File: config.mk
export PLATFORM = asap7
export DESIGN_NAME = shift_add_multiplier
export DESIGN_NICKNAME = d
export VERILOG_FILES = /design/src/rtl/shift_add_multiplier.sv
export SDC_FILE = /design/constraint.sdc
export NUM_CORES = 1
export LEC_CHECK = 0
export ABC_AREA = 1
export ABC_CLOCK_PERIOD_IN_PS = 240
export BUFFER_PORTS_ARGS = -buffer_cell BUFx3_ASAP7_75t_R
export CAP_MARGIN = 0
export CORE_ASPECT_RATIO = 0.75
export CORE_UTILIZATION = 25
export CORNER = BC
export CTS_CLUSTER_DIAMETER = 8
export CTS_CLUSTER_SIZE = 40
export DETAILED_ROUTE_END_ITERATION = 12
export GPL_TIMING_DRIVEN = 0
export HOLD_SLACK_MARGIN = 3.0
export PLACE_DENSITY = 0.47
export SYNTH_ARGS = -nofsm -noshare
export SYNTH_HDL_FRONTEND = slang
export SYNTH_SLANG_ARGS = --single-unit
File: constraint.sdc
# times in ps, capacitances in fF
create_clock -name clk -period 240 [get_ports clk]
set_input_delay 12 -clock clk [delete_from_list [all_inputs] [get_ports clk]]
set_output_delay 12 -clock clk [all_outputs]
set_load 10 [all_outputs]
File: src/rtl/shift_add_multiplier.sv
// Sequential unsigned shift-add multiplier with valid/ready handshakes.
// Define MULT_EARLY_TERM_EN to stop once the remaining multiplier bits are zero.
module carry_lookahead_adder #(
  parameter int WIDTH = 16
) (
  input  logic [WIDTH-1:0] a,
  input  logic [WIDTH-1:0] b,
  input  logic             cin,
  output logic [WIDTH-1:0] sum,
  output logic             cout
);
  logic [WIDTH-1:0] g;
  logic [WIDTH-1:0] p;
  logic [WIDTH:0]   c;
  logic             term;
  logic             prop;

  assign g = a & b;
  assign p = a ^ b;

  // Each carry is a flat sum of generate terms gated by propagate chains
  always_comb begin
    c    = '0;
    term = 1'b0;
    prop = 1'b0;
    c[0] = cin;
    for (int i = 0; i < WIDTH; i++) begin
      term = g[i];
      prop = p[i];
      for (int j = i - 1; j >= 0; j--) begin
        term = term | (prop & g[j]);
        prop = prop & p[j];
      end
      c[i+1] = term | (prop & cin);
    end
  end

  assign sum  = p ^ c[WIDTH-1:0];
  assign cout = c[WIDTH];
endmodule

module shift_add_multiplier #(
  parameter int WIDTH = 8
) (
  input  logic               clk,
  input  logic               rst_n,
  input  logic               i_valid,
  output logic               o_ready,
  input  logic [WIDTH-1:0]   i_op_a,
  input  logic [WIDTH-1:0]   i_op_b,
  output logic               o_valid,
  input  logic               i_ready,
  output logic [2*WIDTH-1:0] o_product
);
  localparam int PW = 2 * WIDTH;
  localparam int CW = $clog2(WIDTH + 1);

  typedef enum logic [1:0] {
    IDLE,
    RUN,
    DONE
  } state_t;

  state_t          state;
  state_t          state_nx;
  logic [PW-1:0]   a_q;
  logic [PW-1:0]   acc_q;
  logic [PW-1:0]   prod_q;
  logic [PW-1:0]   sum;
  logic [PW-1:0]   acc_nx;
  logic [WIDTH-1:0] b_q;
  logic [CW-1:0]   cnt_q;
  logic            last;
  logic            skip;
  logic            cout_unused;

  carry_lookahead_adder #(
    .WIDTH(PW)
  ) u_cla (
    .a   (acc_q),
    .b   (a_q),
    .cin (1'b0),
    .sum (sum),
    .cout(cout_unused)
  );

  assign acc_nx = b_q[0] ? sum : acc_q;

`ifdef MULT_EARLY_TERM_EN
  assign last = (b_q[WIDTH-1:1] == '0) || (cnt_q == CW'(WIDTH - 1));
  assign skip = (i_op_b == '0);
`else
  assign last = (cnt_q == CW'(WIDTH - 1));
  assign skip = 1'b0;
`endif

  always_comb begin
    state_nx = state;
    o_ready  = 1'b0;
    o_valid  = 1'b0;
    unique case (state)
      IDLE: begin
        o_ready = 1'b1;
        if (i_valid) state_nx = skip ? DONE : RUN;
      end
      RUN: begin
        if (last) state_nx = DONE;
      end
      DONE: begin
        o_valid = 1'b1;
        if (i_ready) state_nx = IDLE;
      end
      default: state_nx = IDLE;
    endcase
  end

  always_ff @(posedge clk or negedge rst_n) begin
    if (!rst_n) begin
      state  <= IDLE;
      a_q    <= '0;
      b_q    <= '0;
      acc_q  <= '0;
      cnt_q  <= '0;
      prod_q <= '0;
    end else begin
      state <= state_nx;
      if (state == IDLE && i_valid) begin
        a_q   <= PW'(i_op_a);
        b_q   <= i_op_b;
        acc_q <= '0;
        cnt_q <= '0;
        if (skip) prod_q <= '0;
      end else if (state == RUN) begin
        acc_q <= acc_nx;
        a_q   <= a_q << 1;
        b_q   <= b_q >> 1;
        cnt_q <= cnt_q + 1'b1;
        if (last) prod_q <= acc_nx;
      end
    end
  end

  assign o_product = prod_q;
endmodule

# Yosys cells after proc, flatten, opt, wreduce, memory -nomap -nowiden
# Index checks and enable logic that the tools add are counted.
# op_classes
mul	0
n_reduce_logical	5
n_eq_ne	6
shifts	0
mux	18
order_cmp	0
n_addsub	1
n_bitwise	305
div	0
# op_table
op	count
1-bit AND	196
16-bit two-way mux	8
1-bit OR	105
16-bit bitwise XOR	2
8-bit two-way mux	2
15-bit AND	1
4-bit two-way mux	2
2-bit two-way mux	3
2-bit inequality test (second input constant)	3
2-bit case mux with 3 select lines	1
3-bit AND reduction	2
4-bit by 1-bit adder with 4-bit output (second input constant)	1
4-bit by 3-bit == test with 1-bit output (second input constant)	1
2-bit by 1-bit == test with 1-bit output (second input constant)	1
2-bit == test (second input constant)	1
2-bit zero test	1
1-bit two-way mux	2
2-bit nonzero test	1
1-bit logical AND	1
1-bit NOT	1
# word_totals
mem_bits_ro	0
mem_count	0
mem_bits_rw	0
out_inout_bits	18
latch_bits	0
input_bits	20
regBits	62

# Depth between registers and ports, before layout
# Gate-level depths: netlist (run 1).
# depth
ltp_word	21
depth_mapped	13

# Cells and area by module
# From an unflattened synthesis (run 1), not the netlist that was laid out.
# unflattened
hier_cells	482
hier_area_um2	62.884
# modules_own_cells
mod	cells_per_inst	area_each_um2	seq_area_each_um2	instances
shift_add_multiplier	327	46.918	23.503	1
carry_lookahead_adder	155	15.965	0.000	1

# Least setup slack after synthesis (run 1)
# Ideal clock, no wire load.
# synth_path
path_kind	reg-to-reg
start	register acc_q[1]
end	register acc_q[11]
path_slack_ps	-18.3
setup_time_ps	14.9
arrival_time_ps	243.3
period_less_slack_ps	258.3
n_path_buf	0
path_stages_with_launch	14
cell_sequence	DFFASRHQNx1 INVx1 NAND2x1 OAI21x1 INVx2 OAI21x1 AOI21x1 AOI21x1 AOI21x1 OA21x2 FAx1 XOR2x2 AO21x1 AO32x1
# synth_between
elab_chain_cells	8
# synth_rtl
item	line_no	rtl
from (decl)	67	logic [PW-1:0] acc_q;
from (signal assigned)	134	acc_q <= acc_nx;
15-bit AND / 16-bit bitwise XOR (equally long branches)	18, 19	
1-bit AND (on tied branches)	31, 32	
1-bit OR / 1-bit AND (equally long branches)	31	term = term | (prop & g[j]);
1-bit OR *	31	
16-bit bitwise XOR *	38	assign sum = p ^ c[WIDTH-1:0];
16-bit two-way mux *	87	assign acc_nx = b_q[0] ? sum : acc_q;
16-bit two-way mux *	133	end else if (state == RUN) begin
16-bit two-way mux *	127	if (state == IDLE && i_valid) begin
# Every way passes the cells marked *; elsewhere a longest branch is shown, timed or not. The select of a mux whose other input is x is not followed.
# A chain may end at the register's enable or synchronous reset.

# Worst setup path after layout (run 1)
# layout_path
start	register a_q[1]
end	register acc_q[9]
# layout_between
elab_chain_cells	8
# layout_rtl
item	line_no	rtl
from (decl)	66	logic [PW-1:0] a_q;
from (signal assigned)	128	a_q <= PW'(i_op_a);
from (signal assigned)	135	a_q <= a_q << 1;
15-bit AND / 16-bit bitwise XOR (equally long branches)	18, 19	
1-bit AND (on tied branches)	31, 32	
1-bit OR / 1-bit AND (equally long branches)	31	
1-bit OR *	31	
16-bit bitwise XOR *	38	
16-bit two-way mux *	87	
16-bit two-way mux *	133	
16-bit two-way mux *	127	
# Marks and branches as above.

==> results of run 1 <==
==> synth_stat cells (all sizes together) <==
cell type   n
AND2        7
AND3       19
AND4        1
AO21       33
AO22        1
AO221      14
AO32       19
AOI21      16
AOI22       1
BUF        16
DFFASRHQN  62
FA          5
INV        80
MAJ         2
NAND2      17
NAND3       2
NOR2       46
OA21        9
OAI21      15
OAI22       4
OR2         4
TIEHI       1
XNOR2       4
XOR2       17
==> final cells by class <==
class | count | area (um2)
Multi-Input combinational cell | 236 | 26.2
Tie cell | 62 | 2.71
Fill cell | 1085 | 145
Timing Repair Buffer | 112 | 8.98
Tap cell | 94 | 2.74
Buffer | 16 | 1.21
Inverter | 80 | 3.56
Sequential cell | 62 | 23.5
Clock buffer | 15 | 1.72
==> sequential cells by signal, indices dropped and copies added, names as in the netlist <==
register and flops:
a_q 16, b_q 8, acc_q 16, cnt_q 4, state 2, o_product 16
==> power groups by stage <==
stage / logic [mW] / clock network [mW] / registers (mW)
floorplan: 1.35 / 0 / 0.743
global placement: 1.57 / 0 / 0.757
detailed placement: 1.58 / 0 / 0.759
CTS: 1.69 / 0.315 / 0.744
global route: 1.81 / 0.327 / 0.749
finish: 1.74 / 0.306 / 0.738
==> timing repair <==
item / in CTS / in global routing
setup endpoints to repair: 13 / 14
hold buffers: 56 / 0
hold endpoints to repair: 79 / 0
setup buffers: 9 / 12
pin swaps: 8 / 16
gates resized for setup: 1 / 0
==> cell families after synthesis <==
kind of cell    after synthesis  share of synthesized area
compound gates              112                      0.230
buf+inv                      96                     0.0873
simple gates                 96                      0.163
flops                        62                      0.432
xor+xnor                     21                     0.0635
fa+ha+maj                     7                     0.0236
other cells                   1                   0.000803
==> critical path: stages, from the launching register on <==
cell	delay, ps
DFFASRHQNx1	53
XNOR2x1	24
NOR2x2	13
NAND2x2	11
NOR2x2	9
AOI21x1	10
AOI21x1	17
FAx1	28
FAx1	22
XOR2x2	28
AO21x1	15
AO32x1	19
==> routing by layer <==
metal / routed length, um / share of wire
M2: 564 / 0.44
M3: 584 / 0.45
M4: 107 / 0.083
M5: 29 / 0.023
M6: 0 / 0
M7: 0 / 0
==> worst max path at each step <==
stage / start / endpoint / slack [ps] / cells past startpoint
finish: a_q[1]$_DFFE_PN0P_ / acc_q[9]$_DFFE_PN0P_ / -26 / 11
global route: a_q[3]$_DFFE_PN0P_ / acc_q[9]$_DFFE_PN0P_ / -33 / 11
CTS: a_q[1]$_DFFE_PN0P_ / acc_q[9]$_DFFE_PN0P_ / -31 / 11
detailed placement: acc_q[3]$_DFFE_PN0P_ / acc_q[9]$_DFFE_PN0P_ / -37 / 11
global placement: acc_q[3]$_DFFE_PN0P_ / acc_q[9]$_DFFE_PN0P_ / -34 / 11
floorplan: acc_q[1]$_DFFE_PN0P_ / acc_q[11]$_DFFE_PN0P_ / -17 / 12
==> per-stage QoR <==
step	total power, mW	std cells	hold slack (ps)	setup slack [ps]
final	2.78	677	7.66	-26.1
after global routing	2.89	677	11.3	-32.7
after CTS	2.75	667	11.2	-30.6
after detailed placement	2.34	587	27.7	-37.4
after global placement	2.33	587	27.9	-34.5
after floorplan	2.09	456	-4.90	-17.3
==> impl_metrics.csv, run 1 <==
group,metric,value,unit
run_status,outcome,"complete, but fails checks",
run_status,failed_checks,"negative setup slack",
placement,gp_congestion,0.541,
yosys,synth.top_cells.by_area,"DFFASRHQNx1 43%, NOR2x1 6.9%, INVx1 6.3%, AO21x1 5.3%, XOR2x2 4.4%",
timing,rsz0062_at_grt,"true",
power,power.leakage,35.4,nW
layout,mostFrequentLayoutCell,"INVx1",
yosys,synth.avg_cell_area,0.138,um2
setup_path,timing_worst_setup_path_type,"register to register",
power,seq_power_share,0.265,
timing,clock.fmax,3760,MHz
timing,max-slew-margin-rel,0.476,
floorplan,die-area,281,um2
global_routing,use_m4,0.0271,
setup_path,worstRegToRegCells,11,
timing,timing.final.setup_violations,10,
setup_path,rrSetupSlack,-26,ps
setup_path,rr_endpoint,"acc_q[9]$_DFFE_PN0P_",
power,switchingPower,1.25,mW
route,drt-initial-drc-count,102,
clock_network,cts.htree.levels,3,
timing,finalHoldViolCount,0,
yosys,synth_warnings,1,
floorplan,initial_utilization,0.252,
floorplan,num_rows,47,
yosys,synth.ff_latch_count,62,
power,clock_power_share,0.110,
power,comb_power_share,0.625,
yosys,synth.cell_area,54.5,um2
setup_path,critPathLaunchType,"register",
global_routing,grt_pass1_wl,1990,um
global_routing,grt.overflow.total,0,
global_routing,grtUsagem3,0.106,
setup_path,r2r-start,"a_q[1]$_DFFE_PN0P_",
clock_network,cts_tree,"built",
placement,placed_wire_length_estimate_after_detailed_placement,898,um
timing,finalMaxSlewViolations,0,
timing,fin_skew,2.92,ps
clock_network,worst_setup_hold_path_clk_slew,15,ps
floorplan,floorplan.core_area,216,um2
setup_path,worst_ep_required_time,273,ps
setup_path,worst-endpoint-arrival,299,ps
layout,num_antenna_cells,0,
global_routing,number_of_global_route_vias_before_repair,3921,
route,drt_via_density,6.24,
clock_network,clock-root-buffer,"BUFx4",
global_routing,grt_max_degree,62,
layout,layout-area-overhead-vs-synth,29.6,%
layout,most-common-layout-cells,"77 x INVx1, 74 x BUFx2, 62 x DFFASRHQNx1, 62 x TIEHIx1, 56 x BUFx3",
power,internal-power,1.53,mW
yosys,synthCells,395,
yosys,seq_area_frac_synth,0.432,
placement,numPortBuffers,37,
floorplan,die_y,14.8,um
global_routing,grt_most_used_layer,"M2",
power,power_density,39400,nW/um2
yosys,netlist.area_leader.share,0.432,
layout,fin_util,0.327,
route,detailroute.via_count,4223,
layout,final_area,70.6,um2
clock_network,clock_sinks,62,
yosys,netlist.top_cell.by_area,"DFFASRHQNx1",
floorplan,die_width,19.0,um
timing,tightestPinTransition,168,ps
floorplan,floorplan.io_pins,38,
global_routing,use_m2,0.139,
global_routing,global_route.usage.total,0.0582,
timing,period_share,1.11,
route,routed_wire_length_per_instance,1.90,um
min_path,timing.hold.worst.class,"input pin to async pin",
power,vdd_drop_max,0.00527,V
setup_path,setup.worst_path.end_class,"register",
layout,num-nets-final,604,
route,route.detailed.drc,0,
route,totalWireLength,1280,um
route,drt_first_pass_iters,4,
clock_network,worst_skew_pair.late_latency,47,ps
timing,layout_min_cycle_time,266,ps
timing,setup_tns,-155,ps
power,power.switching_fraction,0.448,
route,route.antenna.remaining_nets,0,
yosys,synth_cell_types,31,
placement,dpl_cell_area,63.1,um2
clock_network,tritoncts.num_buffers,9,
layout,layout-drive-gt1-share,0.321,
clock_network,clock_path_buffers,2,
timing,final_critical_path_setup_slack,-26.1,ps
setup_path,crit_fanout,3,
job,maxCapViolCount,0,
(Power assumes the default switching activity.)
==> run 2: changes to the inputs <==
--- a/config.mk
+++ b/config.mk
@@ -10,14 +10,15 @@
 export BUFFER_PORTS_ARGS = -buffer_cell BUFx3_ASAP7_75t_R
 export CAP_MARGIN = 0
 export CORE_ASPECT_RATIO = 0.75
-export CORE_UTILIZATION = 25
+export CORE_UTILIZATION = 40
 export CORNER = BC
 export CTS_CLUSTER_DIAMETER = 8
 export CTS_CLUSTER_SIZE = 40
 export DETAILED_ROUTE_END_ITERATION = 12
 export GPL_TIMING_DRIVEN = 0
 export HOLD_SLACK_MARGIN = 3.0
-export PLACE_DENSITY = 0.47
+export PLACE_DENSITY = 0.64
+export SETUP_SLACK_MARGIN = 5.0
 export SYNTH_ARGS = -nofsm -noshare
 export SYNTH_HDL_FRONTEND = slang
 export SYNTH_SLANG_ARGS = --single-unit
==> run 2 against run 1 <==
- combinational power fell by 5%
- critical path type unchanged
- clock skew fell by 0.22 ps
- largest power group unchanged
- critical path depth rose by 1
- routed wire length fell by 8.8%
- the run still ends with negative setup slack unresolved
- final cell count fell by 5.8%
- core utilization up 18 points
- largest cell class unchanged
- sequential share of layout area is 1.1 points higher
- count of clock-buffer cells in the layout is 1 higher
- hold slack got worse by 3.4 ps
- total power is 3.3% lower
- critical endpoint is now acc_q[11]$_DFFE_PN0P_
- via count is 1.6% lower
==> impl_metrics.csv, run 2 (synthesis results as in run 1) <==
group,metric,value,unit
route,route.antenna.remaining_nets,0,
floorplan,initial_utilization,0.405,
route,totalWireLength,1170,um
timing,clock.fmax,3650,MHz
clock_network,cts_tree,"built",
layout,layout-area-overhead-vs-synth,25.5,%
timing,rsz0062_at_grt,"true",
setup_path,critical_path.slowest_cell,"DFFASRHQNx1",
route,drt_first_pass_iters,5,
layout,mostFrequentLayoutCell,"INVx1",
timing,max-slew-margin-rel,0.538,
timing,fin_skew,2.70,ps
placement,preCtsSetupSlack,-37.4,ps
clock_network,tritoncts.num_buffers,9,
setup_path,worst-endpoint-arrival,306,ps
min_path,timing.hold.worst.start,"i_op_a[4]",
floorplan,num_rows,37,
layout,most-common-layout-cells,"78 x INVx1, 65 x BUFx2, 62 x DFFASRHQNx1, 62 x TIEHIx1, 47 x BUFx3",
clock_network,clock_sinks,62,
floorplan,die_width,15.5,um
timing,final_critical_path_setup_slack,-33.6,ps
setup_path,crit_top_cell,"AOI21x1",
layout,num_antenna_cells,0,
floorplan,die-area,187,um2
job,maxCapViolCount,0,
clock_network,worst_skew_pair.late_latency,46,ps
setup_path,setup.worst_path.end_class,"register",
power,power_density,39300,nW/um2
route,m4RoutedLength,120,um
route,route.detailed.drc,0,
placement,numPortBuffers,37,
setup_path,crit_fanout,4,
power,vdd_drop_max,0.00794,V
timing,finalHoldViolCount,0,
placement,dpl_cell_area,62.5,um2
global_routing,grt_max_degree,60,
floorplan,die_y,12.1,um
run_status,failed_checks,"negative setup slack",
setup_path,r2r-start,"acc_q[1]$_DFFE_PN0P_",
route,routed_wire_length_per_instance,1.84,um
route,drt-initial-drc-count,101,
clock_network,clock_path_buffers,2,
global_routing,number_of_global_route_vias_before_repair,3854,
setup_path,timing.critical_path.slowest_cell_delay,58,ps
min_path,timing.hold.worst.class,"input pin to register",
run_status,outcome,"complete, but fails checks",
layout,fill_cells,680,
floorplan,floorplan.core_area,134,um2
clock_network,worst_setup_hold_path_clk_slew,16,ps
clock_network,clock-root-buffer,"BUFx4",
global_routing,grt.overflow.total,0,
layout,layout-drive-gt1-share,0.296,
power,report.power.total,2.69,mW
setup_path,timing_worst_setup_path_type,"register to register",
timing,layout_min_cycle_time,274,ps
global_routing,global_route.usage.total,0.0784,
global_routing,grt_pass1_wl,1870,um
layout,final_area,68.4,um2
clock_network,cts.htree.levels,3,
route,m3_wirelength,547,um
timing,period_share,1.14,
setup_path,critPathLaunchType,"register",
placement,placed_wire_length_estimate_after_detailed_placement,811,um
timing,timing.hold.ws,4.27,ps
route,detailroute.via_count,4155,
setup_path,crit_path_start,"acc_q[1]$_DFFE_PN0P_",
timing,setup_tns,-258,ps
layout,num-nets-final,584,
route,drt_via_density,6.51,
floorplan,floorplan.io_pins,38,
setup_path,critical_path.cell_chain,"XNOR2x1 > NOR2x2 > NAND2x2 > NOR2x2 > AOI21x1 > AOI21x1 > AOI21x1 > OA21x2 > FAx1 > XOR2x2 > AO21x1 > AO32x1",
setup_path,worst_ep_required_time,272,ps
timing,finalMaxSlewViolations,0,
placement,gp_congestion,0.554,
timing,tightestPinTransition,148,ps
power,power.leakage,34.0,nW
route,m2Wirelength,467,um
timing,timing.final.setup_violations,16,
==> run 2: layer usage <==
layer	global-route usage	up-vias	share of wire
M1	-	1550	-
M2	0.194	2289	0.40
M3	0.147	276	0.47
M4	0.0216	38	0.10
M5	0.0231	2	0.030
M6	0	0	0
M7	0	-	0
==> run 2: worst max-delay path, delay by kind of cell, from the launching register on <==
kind / cells / cell delay [ps]
flip-flops: 1 / 58
AND/OR/NAND/NOR: 3 / 36
AO/OA/AOI/OAI: 6 / 96
adder cells (fa/ha/maj): 1 / 16
XOR/XNOR: 2 / 51
==> run 2: final cells by class <==
class | count | area, um2 | share of cell area
multi-input combinational | 236 | 26.2 | 0.383
sequential | 62 | 23.5 | 0.344
timing repair buffer | 92 | 7.39 | 0.108
inverter | 80 | 3.54 | 0.0518
tie | 62 | 2.71 | 0.0397
tap | 74 | 2.16 | 0.0316
clock buffer | 16 | 1.69 | 0.0247
buffer | 16 | 1.21 | 0.0177
==> run 2: final timing paths <==
kind / to / slack, ps / depth (start not counted)
setup / recovery: acc_q[11]$_DFFE_PN0P_ / -34 / 12
hold / removal: a_q[4]$_DFFE_PN0P_ / 4 / 4
setup reg to reg: acc_q[11]$_DFFE_PN0P_ / -34 / 12
hold reg to reg: a_q[15]$_DFFE_PN0P_ / 40 / 1
max in group asynchronous: acc_q[3]$_DFFE_PN0P_ / 177 / 4
min in group asynchronous: a_q[4]$_DFFE_PN0P_ / 8 / 3
==> run 2: what timing repair did <==
item	CTS	global route
pin swaps	8	8
endpoints found under the setup margin	14	20
hold endpoints to repair	79	1
hold buffers	44	1
setup buffers	8	3
gates resized for setup	0	0
==> run 2: stage by stage <==
stage / utilization / cells
after floorplan: - / 456
after global placement: 0.465 / 567
after detailed placement: 0.465 / 567
after CTS: 0.507 / 635
after global routing: 0.509 / 638
final: 0.509 / 638
==> run 2: report_power, final <==
part / total (mW) / switching [mW] / internal, mW
Clock: 0.299 / 0.137 / 0.162
Sequential: 0.742 / 0.151 / 0.591
Combinational: 1.65 / 0.936 / 0.711
Total: 2.69 / 1.22 / 1.46
